$ cat config.mk
export PLATFORM = asap7
export DESIGN_NAME = alu_immediate_issue_stage
export DESIGN_NICKNAME = d
export VERILOG_FILES = /design/src/rtl/alu_immediate_issue_stage_pkg.sv /design/src/rtl/alu_immediate_issue_stage_decoder.sv /design/src/rtl/alu_immediate_issue_stage.sv
export SDC_FILE = /design/constraint.sdc
export NUM_CORES = 1
export LEC_CHECK = 0
export BUFFER_PORTS_ARGS = -buffer_cell BUFx4_ASAP7_75t_R
export CORE_MARGIN = 2.5
export CORE_UTILIZATION = 52
export CORNER = TC
export DETAILED_ROUTE_END_ITERATION = 10
export GPL_TIMING_DRIVEN = 0
export PLACE_DENSITY = 0.94
export SLEW_MARGIN = 30
export SYNTH_ARGS = -nofsm -noshare
export SYNTH_HDL_FRONTEND = slang
export SYNTH_SLANG_ARGS = --single-unit
$ cat constraint.sdc
# times in ps, capacitances in fF
create_clock -name clock -period 590 [get_ports clock]
set_input_delay 59 -clock clock [delete_from_list [all_inputs] [get_ports clock]]
set_output_delay 59 -clock clock [all_outputs]
set_load 2 [all_outputs]
$ cat src/rtl/alu_immediate_issue_stage_pkg.sv
// rv32i_opimm_pkg: shared OP-IMM constants, funct3 codes, issue-stage state enum and funct3 support check.
package rv32i_opimm_pkg;

    localparam int          RV_XLEN      = 32;
    localparam logic [6:0]  OPIMM_OPCODE = 7'b0010011;

    localparam logic [2:0]  F3_ADDI  = 3'd0;
    localparam logic [2:0]  F3_SLLI  = 3'd1;
    localparam logic [2:0]  F3_SLTI  = 3'd2;
    localparam logic [2:0]  F3_SLTIU = 3'd3;
    localparam logic [2:0]  F3_XORI  = 3'd4;
    localparam logic [2:0]  F3_SRXI  = 3'd5;
    localparam logic [2:0]  F3_ORI   = 3'd6;
    localparam logic [2:0]  F3_ANDI  = 3'd7;

    typedef enum logic [2:0] {
        ST_IDLE,
        ST_READ,
        ST_EXEC,
        ST_CAPT,
        ST_WB
    } state_t;

    // Shifts (SLLI/SRLI/SRAI) are not handled by the downstream ALU.
    function automatic logic is_supported_funct3(input logic [2:0] f3);
        return (f3 == F3_ADDI) || (f3 == F3_SLTI) || (f3 == F3_SLTIU) ||
               (f3 == F3_XORI) || (f3 == F3_ORI)  || (f3 == F3_ANDI);
    endfunction

endpackage

$ cat src/rtl/alu_immediate_issue_stage_decoder.sv
// opimm_decoder: splits an I-type word into rs1/rd/funct3/sign-extended imm and flags unsupported words.
module opimm_decoder
    import rv32i_opimm_pkg::*;
#(
    parameter int         XLEN   = RV_XLEN,
    parameter logic [6:0] OPCODE = OPIMM_OPCODE
) (
    input  logic [31:0]     instr_i,
    output logic [4:0]      rs1_o,
    output logic [4:0]      rd_o,
    output logic [2:0]      funct3_o,
    output logic [XLEN-1:0] imm_o,
    output logic            illegal_o
);

    assign rs1_o     = instr_i[19:15];
    assign rd_o      = instr_i[11:7];
    assign funct3_o  = instr_i[14:12];
    assign imm_o     = {{(XLEN-12){instr_i[31]}}, instr_i[31:20]};
    assign illegal_o = (instr_i[6:0] != OPCODE) || !is_supported_funct3(instr_i[14:12]);

endmodule

$ cat src/rtl/alu_immediate_issue_stage.sv
// alu_immediate_issue_stage: issues one OP-IMM instruction at a time to the immediate ALU and writes its result back.
// Optional feature macro: OPIMM_RETIRE_COUNTER_EN (enables the retired_count counter).
module alu_immediate_issue_stage
    import rv32i_opimm_pkg::*;
#(
    parameter int         XLEN         = RV_XLEN,
    parameter logic [6:0] OPCODE_OPIMM = OPIMM_OPCODE
) (
    input  logic            clock,
    input  logic            reset_n,
    input  logic            instr_valid,
    output logic            instr_ready,
    input  logic [31:0]     instr,
    output logic [4:0]      rf_read_index,
    input  logic [XLEN-1:0] rf_read_value,
    output logic            alu_enable,
    output logic [2:0]      alu_funct3,
    output logic [XLEN-1:0] alu_rs1_value,
    output logic [XLEN-1:0] alu_immediate,
    input  logic [XLEN-1:0] alu_rd_value,
    output logic            rf_write_enable,
    output logic [4:0]      rf_write_index,
    output logic [XLEN-1:0] rf_write_value,
    output logic            illegal_instr,
    output logic [31:0]     retired_count
);

    state_t          state_q, state_d;
    logic [4:0]      rs1_q, rd_q;
    logic [2:0]      funct3_q;
    logic [XLEN-1:0] imm_q, rs1_value_q, result_q;
    logic            illegal_q;

    logic [4:0]      dec_rs1, dec_rd;
    logic [2:0]      dec_funct3;
    logic [XLEN-1:0] dec_imm;
    logic            dec_illegal;
    logic            take;

    opimm_decoder #(
        .XLEN   (XLEN),
        .OPCODE (OPCODE_OPIMM)
    ) u_dec (
        .instr_i   (instr),
        .rs1_o     (dec_rs1),
        .rd_o      (dec_rd),
        .funct3_o  (dec_funct3),
        .imm_o     (dec_imm),
        .illegal_o (dec_illegal)
    );

    assign take = (state_q == ST_IDLE) && instr_valid;

    // State register; async reset drops any in-flight instruction.
    always_ff @(posedge clock or negedge reset_n) begin
        if (!reset_n) state_q <= ST_IDLE;
        else          state_q <= state_d;
    end

    // Next-state and per-state strobes.
    always_comb begin
        state_d         = state_q;
        instr_ready     = 1'b0;
        alu_enable      = 1'b0;
        rf_write_enable = 1'b0;
        case (state_q)
            ST_IDLE: begin
                instr_ready = 1'b1;
                if (instr_valid && !dec_illegal) state_d = ST_READ;
            end
            ST_READ: state_d = ST_EXEC;
            ST_EXEC: begin
                alu_enable = 1'b1;
                state_d    = ST_CAPT;
            end
            ST_CAPT: state_d = ST_WB;
            ST_WB: begin
                rf_write_enable = (rd_q != 5'd0);
                state_d         = ST_IDLE;
            end
            default: state_d = ST_IDLE;
        endcase
    end

    // Operand, result and illegal-pulse latches; fields only change on a legal accept.
    always_ff @(posedge clock or negedge reset_n) begin
        if (!reset_n) begin
            rs1_q       <= '0;
            rd_q        <= '0;
            funct3_q    <= '0;
            imm_q       <= '0;
            rs1_value_q <= '0;
            result_q    <= '0;
            illegal_q   <= 1'b0;
        end else begin
            illegal_q <= take && dec_illegal;
            if (take && !dec_illegal) begin
                rs1_q    <= dec_rs1;
                rd_q     <= dec_rd;
                funct3_q <= dec_funct3;
                imm_q    <= dec_imm;
            end
            if (state_q == ST_READ) rs1_value_q <= rf_read_value;
            if (state_q == ST_CAPT) result_q    <= alu_rd_value;
        end
    end

    // The regfile samples the index on the accept edge, so the live rs1 is shown while a word is offered.
    assign rf_read_index  = take ? dec_rs1 : rs1_q;
    assign alu_funct3     = funct3_q;
    assign alu_rs1_value  = rs1_value_q;
    assign alu_immediate  = imm_q;
    assign rf_write_index = (state_q == ST_WB) ? rd_q : 5'd0;
    assign rf_write_value = (state_q == ST_WB) ? result_q : '0;
    assign illegal_instr  = illegal_q;

`ifdef OPIMM_RETIRE_COUNTER_EN
    logic [31:0] count_q, count_d;

    assign count_d = (state_q == ST_WB) ? count_q + 32'd1 : count_q;

    // Retire counter, wraps silently; illegal words never reach WB.
    always_ff @(posedge clock or negedge reset_n) begin
        if (!reset_n) count_q <= '0;
        else          count_q <= count_d;
    end

    assign retired_count = count_q;
`else
    assign retired_count = 32'd0;
`endif

endmodule
==> results.txt, run 1 <==
Cell count after synthesis - 486
Worst R2R End - alu_immediate[11]
Largest net degree at the start of global routing - 94
Synth Warn # - 1
Cell taking the most area after synthesis - DFFASRHQNx1
DPL Wire Length - 1690 um
All-Layer GR Usage - 0.0893
Critical path arrival - 336 ps
Leading cell types by count after synthesis - DFFASRHQNx1, NOR2x1, AO21x1, BUFx2, INVx1
Clock latency on the worst-skew pair - 63 ps
Die height - 16.4 um
First drt pass iteration count - 4
Global-route wire length before repair - 3000 um
Share of layout cells above drive strength 1 - 0.451
DRC - 0
Register area - 35.3 um2
Setup TNS - 0 ps
Fmax - 2.53 GHz
Post-route antenna net violation count - 0
CP Capture Type - primary output
Area grow syn2layout - 47.2%
Total routed wirelength - 2040 um
Synth Cell Area - 67.0 um2
CORE AREA - 125 um2
Rows - 41
Max cap viols - 0
Final core occ - 0.790
IO Port Bufs - 211
Post-layout minimum cycle time - 395 ps
Fin Clk Skew - 3.46 ps
GP Congestion - 0.554
Unrepaired setup endpoints after global routing - no
Die area - 267 um2
WP data required - 531 ps
Largest cells by area after synthesis - DFFASRHQNx1, NOR2x1, AO21x1
DP Cell Count - 902
Pwr Density - 8170 mW/mm2
Startpoint Class - register
Via count - 5527
Design Area, Final - 98.6 um2
Clk sink count - 93
Main flop type after synthesis - DFFASRHQNx1
Max H-tree Level - 3
Max clock buf depth - 2
CTS tree - built
Async SR Flop Fraction - 1.00
Hold Fails Final Rpt - 0
Worst Path Max Fanout - 10
Final setup violating endpoints - 0
Seq cells post-synth - 93
Mapped Avg Cell Area - 0.138 um2
LEAKAGE - 85.5 nW
Cts repair resizes - 0
Worst Setup Path Type - register to primary output
Via-to-Cell Ratio - 6.01
Fillers - 602
Clock transition at the registers of the reported paths - 29 ps
Fin cells - 920
Iter 0 DRT Violations - 131
WL per Instance - 2.22 um
Chip width - 16.4 um
Least-Margin Pin Slew - 134 ps
I/O pin count - 244
Post-synthesis sequential area ratio - 0.526
Count leader, synth - DFFASRHQNx1
R2r setup slk - 318 ps
Final nets - 933
Fin crit share - 0.670
Gr ovfl total - 0
Multi-input logic area - 22.6 um2
RR Startpoint - state_q[2]
Peak supply drop - 5520 uV
Rel. slew slack - 0.580
Status - complete, no violations
Inserted Diodes - 0
Vias in the first global route - 5298
Pins Over Slew Limit - 0
Initial core utilization - 0.536
HP Class - input pin to asynchronous set/reset pin
Root Driver - BUFx4
Yosys top cell area share - 0.526
FF-to-FF path depth - 6
Placed cell areas - 96.3 um2
CTS buffer count - 9
Library cells used by synthesis - 21
==> sequential cells by signal (all words and copies together), names as in the netlist <==
signal	flops
state_q	3
alu_funct3	3
illegal_instr	1
rd_q	5
result_q	32
rs1_q	5
alu_immediate	12
alu_rs1_value	32
==> kinds of logic after synthesis <==
kind of cell | share of synthesized area
AND/OR/NAND/NOR | 0.206
buffers and inverters | 0.136
AO/OA/AOI/OAI | 0.130
flip-flops | 0.526
other | 0.00131
==> cells in the final DEF, fill, tap and decap left out <==
cell type	netlist	layout
NOR3x2	1	1
BUFx6f	3	3
BUFx24	0	1
AND3x1	3	3
INVx3	0	1
NAND2x1	1	1
OR4x1	21	21
BUFx4f	2	2
BUFx2	68	73
NOR2x1	76	76
TIEHIx1	1	93
BUFx10	0	1
OA21x2	26	26
INVx1	66	66
OR4x2	6	6
OR2x2	2	2
AOI21x1	1	1
DFFASRHQNx1	93	93
OR3x1	5	5
BUFx4	0	220
AND5x1	1	1
AND2x2	34	34
AO21x1	68	68
TIELOx1	1	32
BUFx16f	0	1
BUFx3	7	7
==> metal layers <==
metal  vias to the layer above  global-route usage  wire, um
M4                         144              0.0825       428
M2                        2809               0.152       554
M3                         529               0.157       829
M7                           -                   0         0
M6                           0                   0         0
M1                        2043                   -         -
M5                           2              0.0571       228
==> how the worst max path moves through the flow <==
| stage | slack (ps) | to | cells past startpoint | start |
|---|---|---|---|---|
| 2_1_floorplan | 303 | rf_write_value[11] | 5 | state_q[1] |
| 3_3_place_gp | 264 | rf_write_value[24] | 6 | state_q[1] |
| 3_5_place_dp | 264 | rf_write_value[23] | 6 | state_q[1] |
| 4_1_cts | 192 | rf_write_value[23] | 6 | state_q[1] |
| 5_1_grt | 179 | rf_write_value[14] | 6 | state_q[1] |
| 6_report | 195 | rf_write_value[21] | 6 | state_q[1] |
==> where the power goes <==
group          internal, W  switching (W)
Sequential        0.000273      0.0000442
Combinational     0.000209       0.000181
Clock            0.0000419      0.0000574
Total             0.000524       0.000282
==> worst max-delay path: stages, from the launching register on <==
cell         delay (ps)
DFFASRHQNx1          80
INVx1                29
OR3x1                25
BUFx2                40
BUFx2                50
NOR2x1               17
BUFx4                30
==> timing repair <==
| item | in CTS | in global routing |
|---|---|---|
| setup buffers | 0 | 0 |
| hold buffers | 0 | 1 |
| endpoints found under the hold margin | 0 | 13 |
==> per-stage QoR <==
stage | setup WS, ps | power (W) | hold slack, ps
global placement | 264 | 0.000704 | 69.6
global route | 179 | 0.000836 | 7.74
floorplan | 303 | 0.000564 | 37.8
detailed placement | 264 | 0.000711 | 69.7
CTS | 192 | 0.000808 | 18.7
finish | 195 | 0.000806 | 8.88
==> final cells by class <==
| cell class | instances | share of cell area |
|---|---|---|
| flip-flops and latches | 93 | 0.357 |
| clock inverters | 1 | 0.000739 |
| tie cells | 125 | 0.0554 |
| clock buffers | 14 | 0.0143 |
| well taps | 82 | 0.0242 |
| repair buffers | 214 | 0.227 |
| multi-input cells | 245 | 0.229 |
| plain buffers | 80 | 0.0633 |
| inverters | 66 | 0.0293 |
No activity file was read; power rests on OpenSTA's default activity.
==> run 2: changes to the inputs <==
- CORE_UTILIZATION: 52 -> 49
- PLACE_DENSITY: 0.94 -> 0.9
- clock period: 590 -> 410 ps (I/O delays scaled with it)
==> results.txt, run 2 (synthesized netlist as in run 1, its figures left out) <==
Startpoint Class - register
Area grow syn2layout - 51.2%
Inserted Diodes - 0
DP Cell Count - 904
Largest net degree at the start of global routing - 94
Iter 0 DRT Violations - 93
Final core occ - 0.770
Final nets - 966
Root Driver - BUFx4
Pins Over Slew Limit - 0
Rel. slew slack - 0.591
Cts repair resizes - 0
Worst Path Max Fanout - 10
Critical path arrival - 344 ps
First drt pass iteration count - 4
Worst Setup Path Type - register to primary output
Fmax - 2.60 GHz
Pwr Density - 11700 mW/mm2
Setup TNS - 0 ps
GP Congestion - 0.549
Max cap viols - 0
Share of layout cells above drive strength 1 - 0.472
Clock transition at the registers of the reported paths - 26 ps
Peak supply drop - 4820 uV
Die area - 279 um2
Initial core utilization - 0.509
DPL Wire Length - 1650 um
Global-route wire length before repair - 3080 um
Fin Clk Skew - 3.22 ps
Max H-tree Level - 3
Status - complete, no violations
Post-CTS setup buffers - 0
Total routed wirelength - 2050 um
Fin crit share - 0.940
Fin cells - 956
Hold Fails Final Rpt - 0
Rows - 42
DRC - 0
Chip width - 16.7 um
Unrepaired setup endpoints after global routing - no
Final setup violating endpoints - 0
HP Class - input pin to asynchronous set/reset pin
Max clock buf depth - 2
Worst hold slack - 9.15 ps
CTS tree - built
Least-Margin Pin Slew - 131 ps
Critical Path Start - state_q[1]
Most common cell after layout, fill and taps aside - BUFx4
Post-route antenna net violation count - 0
RR Startpoint - state_q[2]
WP data required - 369 ps
Vias in the first global route - 5484
CTS buffer count - 9
All-Layer GR Usage - 0.0873
CP Capture Type - primary output
Gr ovfl total - 0
Die height - 16.7 um
Clock latency on the worst-skew pair - 64 ps
Clk sink count - 93
CORE AREA - 132 um2
WL per Instance - 2.15 um
LEAKAGE - 88.1 nW
Most frequent cells in the layout - BUFx4, BUFx2, DFFASRHQNx1, TIEHIx1, NOR2x1
Post-layout minimum cycle time - 385 ps
I/O pin count - 244
Via count - 5570
IO Port Bufs - 211
Via-to-Cell Ratio - 5.83
## run 2: changes by cell type in the layout (fill, tap and decap cells not counted), sizes merged
cell / before / now
INV: 67 / 68
BUF: 308 / 341
## run 2: stage by stage
stage | power, W | setup slack [ps] | instance area, um2
finish | 0.00118 | 24.8 | 101
global route | 0.00123 | 7.60 | 101
CTS | 0.00119 | 22.6 | 99.9
detailed placement | 0.00102 | 97.4 | 96.4
global placement | 0.00101 | 103 | 96.4
floorplan | 0.000812 | 141 | 72.4
## run 2: worst paths after layout
check                                     end  cells past startpoint  slack (ps)
min in group clock          alu_rs1_value[30]                      3          16
hold / removal               alu_immediate[1]                      3           9
max in group asynchronous         result_q[1]                      3         354
hold reg to reg              alu_rs1_value[1]                      2          69
setup / recovery           rf_write_value[30]                      6          25
setup reg to reg                     rs1_q[0]                      6         135
## run 2: worst max-delay path, stage by stage (launching register included)
cell and delay [ps]:
DFFASRHQNx1 80, INVx1 30, OR3x1 26, BUFx2 40
BUFx2 51, NOR2x1 20, BUFx4 31
## run 2: power breakdown
| part | leakage, nW | internal, W | switching (W) |
|---|---|---|---|
| clock network | 2.24 | 0.0000750 | 0.0000865 |
| logic | 70.5 | 0.000305 | 0.000261 |
| registers | 15.3 | 0.000393 | 0.0000648 |
## run 2: metal layers
| layer | wire [um] | vias up | GRT usage |
|---|---|---|---|
| M3 | 872 | 463 | 0.156 |
| M6 | 0 | 0 | 0 |
| M4 | 397 | 148 | 0.0831 |
| M5 | 200 | 2 | 0.0532 |
| M2 | 584 | 2847 | 0.144 |
| M7 | 0 | - | 0 |
| M1 | - | 2110 | - |
## run 2: area by class of cell
cell class | count | area, um2
flip-flops and latches | 93 | 35.3
fillers | 623 | 30.3
repair buffers | 247 | 24.7
multi-input cells | 245 | 22.6
plain buffers | 80 | 6.24
tie cells | 125 | 5.47
inverters | 66 | 2.89
well taps | 84 | 2.45
clock buffers | 14 | 1.65
clock inverters | 2 | 0.160
## run 2: what timing repair did
item,CTS,global route
endpoints found under the hold margin,24,27
hold buffers,24,10
endpoints found under the setup margin,0,0
==> run 3: changes to the inputs <==
- ABC_AREA: default -> 1
- CORE_UTILIZATION: 49 -> 50
- PLACE_DENSITY: 0.9 -> 0.89
==> results.txt, run 3 <==
Status - complete, no violations
HP Class - input pin to register
Synth Warn # - 1
Post-synthesis sequential area ratio - 0.476
CP Capture Type - primary output
Worst hold slack - 1.97 ps
Async SR Flop Fraction - 1.00
WP data required - 369 ps
Cell count after synthesis - 517
Initial core utilization - 0.516
Mapped Avg Cell Area - 0.143 um2
Chip width - 17.2 um
Xor-xnor portion of the synthesized cell area - 0
Share of layout cells above drive strength 1 - 0.439
GP Congestion - 0.578
Root Driver - BUFx4
Pwr Density - 11200 mW/mm2
Global-route wire length before repair - 3330 um
Worst R2R End - alu_immediate[11]
CTS buffer count - 9
R2r setup slk - 152 ps
Post-synthesis compound-gate area fraction - 0.125
IO Port Bufs - 211
Peak supply drop - 3750 uV
Rows - 44
Main flop type after synthesis - DFFASRHQNx1
Post-CTS setup buffers - 0
Die height - 17.2 um
I/O pin count - 244
Clock latency on the worst-skew pair - 67 ps
Largest net degree at the start of global routing - 94
Count leader, synth - NOR2x1
Post-route antenna net violation count - 0
Final setup violating endpoints - 0
Fin crit share - 0.886
RR Startpoint - state_q[2]
DRC - 0
Most common cell after layout, fill and taps aside - BUFx4
Main combinational cell family by area after synthesis - simple AND/OR/NAND/NOR gates
Total routed wirelength - 2220 um
Critical Path Start - state_q[2]
Cell taking the most area after synthesis - DFFASRHQNx1
Worst Setup Path Type - register to primary output
Setup crit end - rf_read_index[0]
Clock transition at the registers of the reported paths - 31 ps
Adder-cell area share of the yosys netlist - 0
Inserted Diodes - 0
Largest cells by area after synthesis - DFFASRHQNx1, NOR2x1, AO21x1
Iter 0 DRT Violations - 144
Setup WS pre-CTS - 125 ps
Startpoint Class - register
Seq cells post-synth - 93
Least-Margin Pin Slew - 135 ps
Via-to-Cell Ratio - 5.74
Most frequent cells in the layout - BUFx4, BUFx2, NOR2x1, DFFASRHQNx1, TIEHIx1
Fin cells - 1044
Vias in the first global route - 5936
Worst Path Max Fanout - 10
Fmax - 2.75 GHz
Area grow syn2layout - 52.1%
Via count - 5996
Final Power - 0.00126 W
Library cells used by synthesis - 27
CTS tree - built
Leading cell types by count after synthesis - NOR2x1, DFFASRHQNx1, AO21x1
Area share of and/or/nand/nor cells after synthesis - 0.253
Fin Clk Skew - 5.74 ps
Final nets - 1050
Fillers - 588
Rel. slew slack - 0.578
Max H-tree Level - 3
Critical path arrival - 322 ps
All-Layer GR Usage - 0.0890
Unrepaired setup endpoints after global routing - no
LEAKAGE - 96.9 nW
Max clock buf depth - 2
Gr ovfl total - 0
FF-to-FF path depth - 7
Synth Cell Area - 74.1 um2
Hold Fails Final Rpt - 0
Post-layout minimum cycle time - 363 ps
DPL Wire Length - 1750 um
Clk sink count - 93
First drt pass iteration count - 4
WL per Instance - 2.12 um
Max cap viols - 0
DP Cell Count - 939
Setup TNS - 0 ps
Yosys top cell area share - 0.476
Pins Over Slew Limit - 0
Die area - 295 um2
CORE AREA - 144 um2
Setup ws final - 46.7 ps
## run 3: logic make-up after synthesis
group                  count (synthesis)
AOI/OAI and AO/OA                     97
buffers and inverters                147
DFF                                   93
other                                  2
and+or+nand+nor                      178
## run 3: timing repair
| item | 4_1_cts | 5_1_grt |
|---|---|---|
| hold buffers | 67 | 20 |
| resized for setup | 0 | 0 |
| endpoints found under the hold margin | 67 | 29 |
## run 3: critical path: stages (launching register included)
cell and delay [ps]:
DFFASRHQNx1 85, AND2x4 34, AND3x4 25, BUFx12f 21, INVx6 11, BUFx4f 26
AO21x1 23, BUFx4 26
## run 3: final cells by class
class                      instances  area (um2)  area share
sequential                        93        35.3       0.313
timing repair buffer             300        28.8       0.255
multi-input combinational        275        28.0       0.249
buffer                            80        7.67      0.0681
tie                              125        5.47      0.0485
inverter                          67        3.03      0.0269
tap                               88        2.57      0.0228
clock buffer                      11        1.20      0.0106
clock inverter                     5       0.714     0.00634
## run 3: how the worst min path moves through the flow
stage                     startpoint                to  slack, ps  cells past startpoint
floorplan                    reset_n     alu_funct3[0]         20                      0
global placement            rs1_q[1]          rs1_q[1]         66                      3
detailed placement  alu_immediate[3]  alu_immediate[3]         67                      3
CTS                  alu_rd_value[0]       result_q[0]        0.1                      2
global route               instr[12]     alu_funct3[0]        0.2                      3
finish                     instr[23]  alu_immediate[3]          2                      3
## run 3: metrics by stage
step                      area (um2)   util
after floorplan                 79.5      -
after global placement           104  0.721
after detailed placement         104  0.721
after CTS                        110  0.768
after global routing             113  0.784
final                            113  0.784
## run 3: layer usage
metal  vias up  global-route usage  wire length (um)  share of wire
M7           -                   0                 0              0
M6           0                   0                 0              0
M5           0              0.0435               177          0.080
M4         138              0.0740               387           0.17
M3         486               0.169              1010           0.46
M2        3088               0.153               639           0.29
M1        2284                   -                 -              -
## run 3: power breakdown
| group | total (W) | internal [W] | switching (W) | leakage [nW] |
|---|---|---|---|---|
| clock network | 0.000159 | 0.0000598 | 0.0000988 | 2.08 |
| registers | 0.000465 | 0.000382 | 0.0000831 | 15.2 |
| logic | 0.000635 | 0.000334 | 0.000301 | 79.6 |
